<file path="src/rtl/mult_share_sched.sv">
// Round-robin scheduler sharing one registered signed Q1.6 constant multiplier
// among four requesters; results are tagged with the owner and held under backpressure.
module mult_share_sched #(
  parameter int               NREQ     = 4,
  parameter logic signed [7:0] COEF_RST = 8'sb00_010101
) (
  input  logic                clk,
  input  logic                rst_n,
  input  logic [NREQ-1:0]     req,
  input  logic [8*NREQ-1:0]   req_data,
  output logic [NREQ-1:0]     ack,
  input  logic                cfg_we,
  input  logic [1:0]          cfg_sel,
  input  logic signed [7:0]   cfg_coef,
  output logic                out_valid,
  input  logic                out_ready,
  output logic [1:0]          out_tag,
  output logic [7:0]          out_data
);

  logic signed [7:0]  coef [NREQ];
  logic [1:0]         ptr;
  logic               adv;
  logic               found;
  logic [1:0]         grant_idx;
  logic [1:0]         idx;

  logic               s1_valid;
  logic signed [7:0]  s1_op;
  logic signed [7:0]  s1_coef;
  logic [1:0]         s1_tag;
  logic signed [15:0] prod;
  logic               unused_prod;

  assign adv = !(out_valid && !out_ready);

  // NOTE: every variable written here gets a default first, so no path can
  // leave one unassigned and infer a latch.
  always_comb begin
    found     = 1'b0;
    grant_idx = '0;
    idx       = '0;
    for (int k = 0; k < NREQ; k++) begin
      idx = ptr + 2'(k);
      if (!found && req[idx]) begin
        found     = 1'b1;
        grant_idx = idx;
      end
    end
  end

  always_comb begin
    ack = '0;
    if (adv && found) ack[grant_idx] = 1'b1;
  end

  // NOTE: the coefficient bank is a handful of flops with a defined power-up
  // value, so it is reset like any other state rather than left as a RAM.
  always_ff @(posedge clk or negedge rst_n) begin
    if (!rst_n) begin
      for (int i = 0; i < NREQ; i++) coef[i] <= COEF_RST;
    end else if (cfg_we) begin
      coef[cfg_sel] <= cfg_coef;
    end
  end

  // NOTE: non-blocking assignments make a same-cycle coefficient write invisible
  // to the grant sampling it; the operation uses the old value.
  always_ff @(posedge clk or negedge rst_n) begin
    if (!rst_n) begin
      ptr      <= '0;
      s1_valid <= 1'b0;
      s1_op    <= '0;
      s1_coef  <= '0;
      s1_tag   <= '0;
    end else if (adv) begin
      s1_valid <= found;
      if (found) begin
        ptr     <= grant_idx + 2'd1;
        s1_op   <= req_data[{grant_idx, 3'b000} +: 8];
        s1_coef <= coef[grant_idx];
        s1_tag  <= grant_idx;
      end
    end
  end

  always_ff @(posedge clk or negedge rst_n) begin
    if (!rst_n) begin
      out_valid <= 1'b0;
      prod      <= '0;
      out_tag   <= '0;
    end else if (adv) begin
      out_valid <= s1_valid;
      if (s1_valid) begin
        prod    <= s1_op * s1_coef;
        out_tag <= s1_tag;
      end
    end
  end

  // Q1.6 x Q1.6 -> keep bits [13:6]: floor truncation, wraps on overflow.
  assign out_data    = prod[13:6];
  assign unused_prod = ^{prod[15:14], prod[5:0]};

endmodule

</file>
<file path="config.mk">
export PLATFORM = ihp-sg13g2
export DESIGN_NAME = mult_share_sched
export DESIGN_NICKNAME = d
export VERILOG_FILES = /design/src/rtl/mult_share_sched.sv
export SDC_FILE = /design/constraint.sdc
export NUM_CORES = 1
export LEC_CHECK = 0
export BUFFER_PORTS_ARGS = -buffer_cell sg13g2_buf_4
export CORE_ASPECT_RATIO = 1.4
export CORE_MARGIN = 18
export CORE_UTILIZATION = 60
export DETAILED_ROUTE_END_ITERATION = 7
export PLACE_DENSITY = 0.77
export SLEW_MARGIN = 5
export SYNTH_ARGS = -nofsm -noshare
export SYNTH_HDL_FRONTEND = slang
export SYNTH_SLANG_ARGS = --single-unit
</file>
<file path="constraint.sdc">
create_clock -name clk -period 3.1 [get_ports clk]
set_input_delay 0.155 -clock clk [delete_from_list [all_inputs] [get_ports clk]]
set_output_delay 0.155 -clock clk [all_outputs]
set_load 0.02 [all_outputs]
</file>
==> impl_summary.md, run 1 <==
Synthesis
The share of the yosys chip area belonging to registers is 29.5%. The gate count of the mapped netlist is 741. The commonest cells after synthesis are sg13g2_nand2_1 (101), sg13g2_o21ai_1 (85), sg13g2_xnor2_1 (68), sg13g2_dfrbpq_1 (64), sg13g2_nor2_1 (48).

By area the synthesized netlist is led by sg13g2_dfrbpq_1 (29%), sg13g2_xnor2_1 (9.3%), sg13g2_o21ai_1 (7.3%). The most common cell in the synthesized netlist is sg13g2_nand2_1. The warning count from the yosys run is 1. The dominant synthesized flop cell is sg13g2_dfrbpq_1. In this run the mean area of a mapped cell was 14.3 um^2. After synthesis the cells add up to 0.0106 mm^2. The number of synthesized register bits is 64. The cell type with the largest total area after synthesis is sg13g2_dfrbpq_1. The portion of synthesized cell area occupied by the leading cell type is 29.5%. When the netlist entered floorplanning its net count stood at 791. The number of distinct library cells after synthesis is 37.

CTS
The number of clock sinks is 64. TritonCTS built the clock tree. Counting the buffers created by CTS gives 17.

The later-pin clock latency in the skew report is 0.29 ns. The clock input transition at the sequential cells of the worst setup and hold paths is 0.03 ns. In this run the deepest clock path goes through 2 buffers. Buffers inserted to repair hold after CTS numbered 0. The cell sitting at the root of the clock tree is a sg13g2_buf_8. The H-tree was split into 4 levels.

Setup path
The source of the critical timing path is s1_op[2]. Of all nets on the critical path, the largest fanout is 8. Traced cell by cell, the critical path runs through buf_1 -> nand2_1 -> xnor2_1 -> xnor2_1 -> o21ai_1 -> a221oi_1 -> xnor2_1 -> nor3_1 -> o21ai_1 -> a221oi_1 -> o21ai_1 -> a221oi_1 -> a21o_2 -> a221oi_1 -> o21ai_1. STA classifies the critical path startpoint as a flop. Together, buffers and inverters on the worst path number 1. On the worst path, the slowest cell contributes a delay of 0.26 ns. The required time of the critical path is 3.27 ns. Among all stages on the critical path, the largest delay is contributed by sg13g2_dfrbpq_1.

The critical path is of the flop to flop type. The worst setup path is captured at a flop. Grouping stages by cell kind, the critical path spends the most delay in compound AO/OA/AOI/OAI gates. The startpoint identified for the worst register-to-register timing path is s1_op[2]. The worst path arrival time is 3.09 ns.

Placed design
The count of buffers added on input and output ports is 64. The half-perimeter wire length of the detailed placement result is 16.7 mm. The congestion estimate from routability-driven global placement came to 0.521.

GRT
The largest net degree at the start of global routing is 17. The via count of the first global-routing pass is 5,230. The overall routing resource usage is 10.1%. The first global-routing pass estimated 33.3 mm of wire. The total global routing overflow is 0.

The initial antenna violation count was 0.

Die
The number of well-tap cells placed is 0. The initial utilization of the core area, before any placement, comes to 61.3%. The horizontal die dimension is 148 um. 65 I/O pins were placed. The floorplan step defined a core boundary enclosing 0.0173 mm^2. The initialized floorplan defines 41 standard-cell rows. The die area is 0.0287 mm^2. The die is 193 um tall.

Detailed routing
After detailed routing, the Metal3 layer carries 7.27 mm of wire. In the detailed route, the total length drawn on Metal4 is 1.85 mm. The final route contains 5,690 vias. The wire length the detailed router placed on Metal2 is 11.7 mm. The count of TritonRoute iterations in the first routing pass is 5. The first routing iteration left 389 violations. The final wirelength is 20.9 mm. The count of unresolved DRC violations after routing is 0. In this run the remaining antenna-violating nets after routing total 0.

The average via count per standard cell is 6.79. The average wire length per cell after detail routing is 24.9 um.

Hold path
The worst min-delay path category is primary input to flop. The startpoint identified for the worst hold timing path is cfg_coef[0].

STA
The portion of the clock cycle consumed by the worst path in the final layout is 94.3%. Setup repair after global routing left no endpoint under its margin. The worst slew slack as a fraction of its limit is 74.2%.

The transition time of the tightest slew-check pin is 0.647 ns. Setup violations remaining at the end of the flow were counted as 0. Adding up every negative setup slack in the final design gives 0 ns. Based on the critical path, the design can be clocked at up to 342 MHz.

The number of max-fanout violations in the final report was 1. The number of pins with negative max-slew slack in the final report is 0. The worst path needs 2.92 ns of the cycle, external delays included. For the final database, setup skew stands at 0.0100 ns. The final count of hold timing violations is 0.

Run status
The checks that failed: max-fanout violations. The flow ran to the end, but the final reports show violations.

Finish
The number of fillers in the final layout is 839. The final net count is 890. Compared with the post-synthesis result, the final layout area differs by 14.2%.

The number of antenna cells inserted is 0. In the final layout, the share of cells above drive strength 1 is 12.3%.

Flow run
Across the run, the number of max-cap violations was 0.
==> flip-flops by register name, indices dropped and copies added, names as in the netlist <==
signal	cells
out_tag	2
coef	32
s1_tag	2
ptr	2
s1_valid	1
s1_op	8
s1_coef	8
prod	8
out_valid	1
==> worst reg2reg max path, delay by kind of cell, from the launching register on <==
kind	cells	stage delay, ns
buf+inv	1	0.19
flops	1	0.26
compound gates	9	1.47
simple gates	2	0.31
xor+xnor	3	0.58
==> layout by cell type, fill, tap and decap left out, types with 7 or more instances in the layout <==
master / count
sg13g2_a22oi_1: 14
sg13g2_inv_1: 21
sg13g2_xnor2_1: 68
sg13g2_nor2_1: 48
sg13g2_nor2b_1: 11
sg13g2_buf_16: 16
sg13g2_buf_4: 64
sg13g2_or2_1: 14
sg13g2_nand2_1: 101
sg13g2_and2_1: 16
sg13g2_a221oi_1: 14
sg13g2_a21o_1: 12
sg13g2_nor3_1: 13
sg13g2_nand4_1: 12
sg13g2_mux4_1: 16
sg13g2_and3_1: 7
sg13g2_dfrbpq_1: 64
sg13g2_a21oi_1: 38
sg13g2_xor2_1: 24
sg13g2_mux2_1: 29
sg13g2_buf_1: 70
sg13g2_nand3_1: 23
sg13g2_nand2b_1: 22
sg13g2_nand2_2: 10
sg13g2_o21ai_1: 85
==> worst paths after layout <==
check,to,slack [ns],cells after the start
min in group asynchronous,coef[12],0.08,1
max in group asynchronous,prod[13],2.49,3
worst max-delay path,prod[13],0.18,15
worst min-delay path,coef[8],0.04,2
worst min register to register,prod[11],0.29,2
worst max register to register,prod[13],0.18,15
==> cell type report <==
class                      count  area, um^2  area share [%]
sequential                    64        3140            25.8
clock buffer                  17         749            6.17
multi-input combinational    595        6640            54.7
inverter                      22         122            1.00
timing repair buffer         140        1490            12.3
==> metrics by stage <==
| stage | util [%] | worst slack [ns] | instance area, um^2 | hold slack (ns) | instances |
|---|---|---|---|---|---|
| after floorplan | - | 0.684 | 10600 | 0.236 | 741 |
| after global placement | 65.3 | 0.350 | 11300 | 0.271 | 811 |
| after detailed placement | 65.3 | 0.181 | 11300 | 0.278 | 811 |
| after CTS | 69.6 | 0.192 | 12100 | 0.0187 | 828 |
| after global routing | 70.0 | 0.00407 | 12100 | 0.00112 | 838 |
| final | 70.0 | 0.176 | 12100 | 0.0362 | 838 |
==> logic make-up (layout without fill, tap and decap cells) <==
kind of cell              after synthesis  count (layout)  synth area share [%]
AOI/OAI and AO/OA                     166             166                  15.7
xor gates and xnor gates               92              92                  12.6
buffers and inverters                  82             179                  8.01
DFF                                    64              64                  29.5
muxes                                  45              45                  10.7
and+or+nand+nor                       292             292                  23.6
==> what timing repair did <==
item / in CTS / in global routing
setup buffers: 0 / 10
resized for setup: 0 / 2
endpoints found under the setup margin: 0 / 2
==> per-layer routing <==
| layer | track usage [%] | share of wire (%) | vias to the layer above |
|---|---|---|---|
| Metal5 | 0 | 0.25 | - |
| Metal4 | 0.904 | 8.9 | 8 |
| Metal3 | 12.3 | 35 | 290 |
| Metal2 | 29.2 | 56 | 2572 |
| Metal1 | - | - | 2820 |
Power of run 1 is left out: the tool's default activity adds up to more than one toggle a clock period on the data nets, which glitch-free logic cannot reach.
==> inputs of run 2 (changes only) <==
==> constraint.sdc (replaced) <==
create_clock -name clk -period 2.9 [get_ports clk]
set_input_delay 0.145 -clock clk [delete_from_list [all_inputs] [get_ports clk]]
set_output_delay 0.145 -clock clk [all_outputs]
set_load 0.02 [all_outputs]
==> run 2 against run 1 <==
  * The run still ends with max-fanout violations unresolved
  * Sequential cell count unchanged
  * Worst setup slack worse by 0.019 ns
  * First-iteration DRC count shrank 3.9%
  * Cell count increased by 1.7%
  * Non-clock buffer count grew 14
  * Global-route usage up 0.088 points
  * Largest cell class unchanged
==> impl_summary.md, run 2 (synthesis results as in run 1) <==
Die
The floorplan row count is 41 (unchanged). The count of pins on the block boundary is 65 (unchanged). The die area is 0.0287 mm^2 (unchanged). The area of the core region is 0.0173 mm^2 (unchanged). The effective utilization at floorplan is 61.3% (unchanged). The number of well-tap cells placed is 0 (unchanged).

The horizontal die dimension is 148 um (unchanged). The floorplan die height is 193 um (unchanged).

STA
The number of pins with negative max-slew slack in the final report was 0 (unchanged). The final count of hold timing violations is 0 (unchanged). The worst setup skew after layout is 0.00579 ns (-0.00424 ns).

The total negative slack for setup checks is 0 ns (unchanged). The worst slew slack as a fraction of its limit is 81.3% (+7.1 points). The portion of the clock cycle consumed by the worst path in the final layout is 94.6% (+0.26 points). The number of max-fanout violations in the final report is 1 (unchanged). The final setup violation count came to 0 (unchanged).

The transition time of the tightest slew-check pin is 0.470 ns (-0.177 ns). The final worst-path setup slack came to 0.157 ns (-0.0190 ns). The achievable clock frequency is 365 MHz (+6.6%). The minimum period implied by the final worst setup slack is 2.74 ns (-0.181 ns).

Detailed routing
The Metal4 routed wirelength came to 1.57 mm (-15%). The count of antenna-violating nets left after detailed routing was 0 (unchanged). The total via count in the routed design is 5,642 (-0.84%). The average via count per standard cell came to 6.62 (-2.5%). The average wire length per cell after detail routing was 24.8 um (-0.41%). The initial DRC count is 374 (-3.9%).

The final wirelength is 21.1 mm (+1.3%). The count of TritonRoute iterations in the first routing pass is 5 (unchanged). The wire length the detailed router placed on Metal2 is 12.3 mm (+4.9%). The sum of Metal3 wire segment lengths after detailed routing is 7.28 mm (+0.19%). The count of unresolved DRC violations after routing is 0 (unchanged).

Finish
The most common cell after layout, fill and taps aside is sg13g2_nand2_1. The number of flip-flops under the largest register name is 32 (unchanged). Leaving out fill and tap cells, the most frequent cells in the layout are sg13g2_nand2_1 (100), sg13g2_o21ai_1 (85), sg13g2_xnor2_1 (68), sg13g2_buf_4 (66), sg13g2_buf_1 (66). The final net count was 904 (+1.6%). The register with the most flip-flops is coef. The fraction of final layout cells sized beyond drive strength 1 came to 15.0% (+2.7 points). The area growth from synthesis to layout is 16.0%. The number of antenna cells inserted is 0 (unchanged).

The number of fillers in the final layout is 838 (-0.12%).

Placed design
The worst setup slack after placement is -0.0324 ns (-0.213 ns). The number of buffer cells added on primary ports is 64 (unchanged). The routability congestion estimate is 0.532 (+2.1%). The half-perimeter wire length of the detailed placement result is 16.8 mm (+0.80%).

Setup path
The required time of the critical path is 3.07 ns (-0.20 ns). The type of the worst setup path is flop to flop. The largest fanout on the critical path came to 8 (unchanged). The worst path arrival time was 2.91 ns (-0.18 ns). The worst setup path is launched from a flop. STA classifies the critical path endpoint as a flop.

CTS
The clock tree buffer depth is 2 (unchanged). The level count of the clock H-tree was 4 (unchanged). The total CTS buffers is 17 (unchanged). TritonCTS built the clock tree.

The later-pin clock latency in the skew report came to 0.29 ns (about the same). The cell at the root of the clock tree is sg13g2_buf_8. The clock input transition at the sequential cells of the worst setup and hold paths came to 0.03 ns (about the same). The number of clock sinks came to 64 (unchanged).

Flow run
The total of max-cap violations came to 0 (unchanged).

GRT
The initial antenna violation count is 0 (unchanged). The total global routing overflow is 0 (unchanged). The largest net degree at the start of global routing is 17 (unchanged). The overall routing resource usage is 10.2% (+0.088 points). The first-pass GRT wire length is 33.8 mm (+1.6%). The via count of the first global-routing pass came to 5,274 (+0.84%).

Hold path
The worst min-delay path category is primary input to flop.

Run status
The final reports fail on max-fanout violations. The run finished, with violations left.
-- run 2: cell types whose count changed in the layout (fill, tap and decap cells not counted), sizes merged --
cell  previous run  this run
buf            157       171
-- run 2: layout make-up --
class	count	area, um^2	share of cell area (%)
flip-flops and latches	64	3140	25.5
repair buffers	154	1670	13.5
clock buffers	17	749	6.08
inverters	22	122	0.986
multi-input cells	595	6650	53.9
-- run 2: through the flow --
| stage | instance area, um^2 | util (%) | hold WS (ns) | std cells |
|---|---|---|---|---|
| 6_report | 12300 | 71.2 | 0.0254 | 852 |
| 5_1_grt | 12300 | 71.2 | 0.0121 | 852 |
| 3_5_place_dp | 11400 | 65.5 | 0.278 | 814 |
| 4_1_cts | 12100 | 69.9 | 0.00791 | 832 |
| 2_1_floorplan | 10600 | - | 0.226 | 741 |
| 3_3_place_gp | 11400 | 65.5 | 0.271 | 814 |
-- run 2: critical path, cell delays in order, from the launching register on --
cell and delay, ns:
sg13g2_dfrbpq_1 0.19, sg13g2_buf_2 0.15, sg13g2_nand2_2 0.12, sg13g2_xnor2_1 0.13
sg13g2_xnor2_1 0.17, sg13g2_xnor2_1 0.18, sg13g2_o21ai_1 0.15, sg13g2_a221oi_1 0.19
sg13g2_xnor2_1 0.17, sg13g2_nor3_1 0.07, sg13g2_o21ai_1 0.14, sg13g2_a221oi_1 0.12
sg13g2_buf_2 0.12, sg13g2_o21ai_1 0.18, sg13g2_a221oi_1 0.15, sg13g2_a21o_2 0.18
sg13g2_a221oi_1 0.15, sg13g2_o21ai_1 0.08
-- run 2: routing by layer --
metal	share of wire, %	vias up	global-route usage (%)
Metal1	-	2837	-
Metal2	58	2549	30.0
Metal5	0	-	0
Metal4	7.4	0	0.549
Metal3	34	256	12.3
-- run 2: final timing paths --
path | slack (ns) | to | cells past startpoint | from
max in group asynchronous | 2.19 | coef[0] | 4 | rst_n
min reg2reg | 0.29 | prod[11] | 2 | prod[11]
max reg2reg | 0.16 | prod[13] | 17 | s1_coef[3]
min in group asynchronous | 0.07 | s1_coef[4] | 1 | rst_n
max | 0.16 | prod[13] | 17 | s1_coef[3]
min | 0.03 | coef[8] | 2 | cfg_coef[0]
-- run 2: timing repair --
action | in CTS | in global routing
pin swaps | 2 | 20
gates resized for setup | 0 | 21
hold buffers | 0 | 0
endpoints found under the setup margin | 3 | 3
setup buffers | 1 | 20
Power of run 2 is left out for the same reason.
==> inputs of run 3 (changes only) <==
--- a/config.mk
+++ b/config.mk
@@ -5,12 +5,13 @@
 export SDC_FILE = /design/constraint.sdc
 export NUM_CORES = 1
 export LEC_CHECK = 0
+export ABC_AREA = 1
 export BUFFER_PORTS_ARGS = -buffer_cell sg13g2_buf_4
 export CORE_ASPECT_RATIO = 1.4
 export CORE_MARGIN = 18
 export CORE_UTILIZATION = 60
 export DETAILED_ROUTE_END_ITERATION = 7
-export PLACE_DENSITY = 0.77
+export PLACE_DENSITY = 0.78
 export SLEW_MARGIN = 5
 export SYNTH_ARGS = -nofsm -noshare
 export SYNTH_HDL_FRONTEND = slang
==> run 3 against run 2 <==
  * The flow still finishes with violations (max-fanout violations)
  * Clock-buffer cell count unchanged
  * Design area fell by 8.7%
  * Die area fell by 6.4%
  * Cell count up 0.47%
  * Clock skew increased by 0.0084 ns
  * Utilization fell by 0.13 points
  * Highest routed layer unchanged
  * Routed wire length fell by 14%
  * Worst setup slack gained 0.19 ns
==> impl_summary.md, run 3 <==
Run status
The flow ran to the end, but the final reports show violations. The checks that failed: max-fanout violations.

Setup path
The endpoint of the lowest-slack register-to-register path is prod[13]. The most frequent cell on the critical path is sg13g2_nand2_2. The required time of the critical path is 3.08 ns (about the same). The worst path arrival time is 2.73 ns (-0.18 ns). The delay of the slowest critical-path stage came to 0.27 ns (+0.08 ns). The cell with the largest stage delay on the worst path is sg13g2_dfrbpq_1.

The type of the worst setup path is flop to flop. The largest fanout on the critical path is 6 (-2). The worst setup path is launched from a flop. The capturing element type of the critical path is a flop. The register-to-register path setup slack is 0.35 ns (+0.19 ns).

The worst-case reg-to-reg path depth is 27 (+10). In this run the critical register-to-register path is launched from s1_coef[5].

Finish
The area taken by flip-flops and latches was 0.00314 mm^2 (-0.29%). Leaving out fill and tap cells, the most frequent cell in the layout is sg13g2_nand2_1. The fraction of final layout cells sized beyond drive strength 1 is 15.1% (+0.047 points).

The area growth from synthesis to layout is 15.3%. The final net count is 908 (+0.44%). In the layout the commonest cells are sg13g2_nand2_1 (136), sg13g2_inv_1 (87), sg13g2_dfrbpq_1 (64), sg13g2_buf_4 (64), sg13g2_xnor2_1 (61). The footprint of the multi-input gates was 0.00556 mm^2 (-16%). The number of antenna cells inserted is 0 (unchanged). More flip-flops sit in one register than any other, and that register is coef. The number of flip-flops under the largest register name is 32 (unchanged). The number of fillers in the final layout was 792 (-5.5%).

Detailed routing
The count of antenna-violating nets left after detailed routing is 0 (unchanged). The count of unresolved DRC violations after routing is 0 (unchanged). The Metal4 routed wirelength came to 859 um (-45%).

The sum of Metal3 wire segment lengths after detailed routing came to 6.53 mm (-10%). The wire length the detailed router placed on Metal2 is 10.8 mm (-12%). The average wire length per cell after detail routing was 21.2 um (-14%). The final wirelength is 18.2 mm (-14%). The count of TritonRoute iterations in the first routing pass is 4 (-1). The initial DRC count is 307 (-18%).

The top routing layer in use is Metal4. The average via count per standard cell is 5.95 (-10%). The total via count in the routed design was 5,097 (-9.7%).

Die
The floorplan die height is 187 um (-3.4%). The area of the core region is 0.0159 mm^2 (-8.6%). The horizontal die dimension is 144 um (-3.1%). The floorplan row count was 39 (-4.9%). The number of well-tap cells placed came to 0 (unchanged). The effective utilization at floorplan was 61.6% (+0.27 points). The die area is 0.0269 mm^2 (-6.4%).

The count of pins on the block boundary is 65 (unchanged).

STA
The achievable clock frequency was 392 MHz (+7.4%). The final setup violation count is 0 (unchanged). Setup repair after global routing left no endpoint under its margin. The total negative slack for setup checks is 0 ns (unchanged). The transition time of the tightest slew-check pin is 0.456 ns (-0.0143 ns). The number of max-fanout violations in the final report was 1 (unchanged). The minimum period implied by the final worst setup slack was 2.55 ns (-0.189 ns). The worst setup skew after layout is 0.0142 ns (+0.00837 ns). The portion of the clock cycle consumed by the worst path in the final layout is 88.1% (-6.5 points). The worst slew slack as a fraction of its limit is 81.8% (+0.57 points). The number of pins with negative max-slew slack in the final report is 0 (unchanged). The final count of hold timing violations is 0 (unchanged).

Synthesis
The number of synthesized register bits is 64 (unchanged). By count the netlist is led by sg13g2_nand2_1 (136), sg13g2_inv_1 (87), sg13g2_dfrbpq_1 (64), sg13g2_xnor2_1 (61), sg13g2_o21ai_1 (58). The portion of netlist area occupied by mux cells came to 0% (-11 points). The net count after synthesis came to 815 (+3.0%). The share of the yosys chip area belonging to registers is 32.1% (+2.6 points).

The fraction of the mapped netlist area in compound gates is 15.2% (-0.45 points). The share of the synthesized netlist area taken by xor and xnor gates is 13.2% (+0.67 points). The cell type with the largest total area after synthesis is sg13g2_dfrbpq_1. For this run, the leading register cell type out of synthesis is sg13g2_dfrbpq_1. The area of the mapped netlist is 0.00976 mm^2 (-8.1%). By instance count, the leading cell after synthesis is sg13g2_nand2_1.

The number of distinct library cells after synthesis is 27 (-27%). The warning count from the yosys run is 1 (unchanged). The portion of synthesized cell area occupied by the leading cell type is 32.1% (+2.6 points). The gate count of the mapped netlist is 765 (+3.2%). Sorting the synthesized cells by area gives the leading types as sg13g2_dfrbpq_1 (32%), sg13g2_nand2_1 (10%), sg13g2_xnor2_1 (9.1%). The combinational family with the most area after synthesis is simple AND/OR/NAND/NOR gates.

The mean post-synth cell area is 12.8 um^2 (-11%). The simple-gate share of the synthesized area is 28.5% (+4.9 points).

CTS
The clock tree buffer depth is 2 (unchanged). The buffers inserted during post-CTS setup optimization is 0 (-1). The later-pin clock latency in the skew report was 0.30 ns (about the same). TritonCTS built the clock tree. The total CTS buffers was 17 (unchanged). The clock input transition at the sequential cells of the worst setup and hold paths was 0.03 ns (about the same). The number of clock sinks was 64 (unchanged).

The level count of the clock H-tree is 4 (unchanged). Clock tree synthesis selected as its root buffer the cell sg13g2_buf_8.

GRT
The total global routing overflow came to 0 (unchanged). The overall routing resource usage is 9.45% (-0.71 points). The first-pass GRT wire length is 29.1 mm (-14%).

The largest net degree at the start of global routing is 17 (unchanged). The initial antenna violation count came to 0 (unchanged). The via count of the first global-routing pass is 4,792 (-9.1%).

Placed design
The half-perimeter wire length of the detailed placement result was 14.8 mm (-12%). The number of buffer cells added on primary ports is 64 (unchanged). The routability congestion estimate is 0.538 (+1.2%).

Hold path
The critical hold path startpoint is cfg_coef[2]. The cell depth of the worst hold path was 2 (unchanged). The end of the worst hold path is coef[18]. The worst min-delay path category is primary input to flop.

Flow run
The total of max-cap violations is 0 (unchanged).
## run 3: cell count changes after synthesis, sizes merged, moves of 7 or more
cell	before	now
a21oi	40	52
and3	7	0
buf	60	32
inv	22	95
mux2	29	0
mux4	16	0
nand2	111	172
nand3	23	46
nand4	12	0
nor2	49	58
o21ai	85	58
or2	14	0
xnor2	68	61
## run 3: cell type report
type                       count  share of cell area, %
inverter                      95                   4.98
timing repair buffer         106                   11.1
sequential                    64                   27.9
clock buffer                  17                   6.66
multi-input combinational    574                   49.4
## run 3: layer usage
layer	global-route usage [%]	vias up
Metal1	-	2694
Metal2	27.0	2256
Metal3	12.4	147
Metal4	0	0
Metal5	0	-
## run 3: worst max-delay path by stage
stage	start	end	slack (ns)	cells past startpoint
2_1_floorplan	s1_coef[7]	prod[13]	0.77	21
5_1_grt	s1_op[3]	prod[13]	0.09	30
3_5_place_dp	s1_coef[5]	prod[13]	0.35	26
3_3_place_gp	s1_op[3]	prod[13]	0.48	21
4_1_cts	s1_coef[5]	prod[13]	0.34	26
6_report	s1_coef[5]	prod[13]	0.35	27
## run 3: worst max-delay path: cells and delay by family, from the launching register on
kind,cells,cell delay [ns]
DFF,1,0.27
xor gates and xnor gates,2,0.31
and+or+nand+nor,23,1.61
buffers and inverters,2,0.28
## run 3: what timing repair did
action | in CTS | in global routing
endpoints found under the hold margin | 0 | 2
hold buffers | 0 | 2
gates resized for setup | 0 | 0
endpoints found under the setup margin | 0 | 0
## run 3: per-stage QoR
stage	std cells	hold WS (ns)	utilization (%)	setup slack [ns]	instance area (um^2)
after floorplan	765	0.226	-	0.772	9760
after global placement	837	0.275	66.1	0.475	10500
after detailed placement	837	0.280	66.1	0.350	10500
after CTS	854	0.00208	70.8	0.343	11200
after global routing	856	0.00235	71.0	0.0917	11300
final	856	0.0233	71.0	0.346	11300
## run 3: cells by family (layout without fill, tap and decap cells)
group / after synthesis / count (layout)
xor+xnor: 89 / 89
simple gates: 336 / 336
compound gates: 149 / 149
buf+inv: 127 / 218
flops: 64 / 64
Power of run 3 is left out for the same reason.
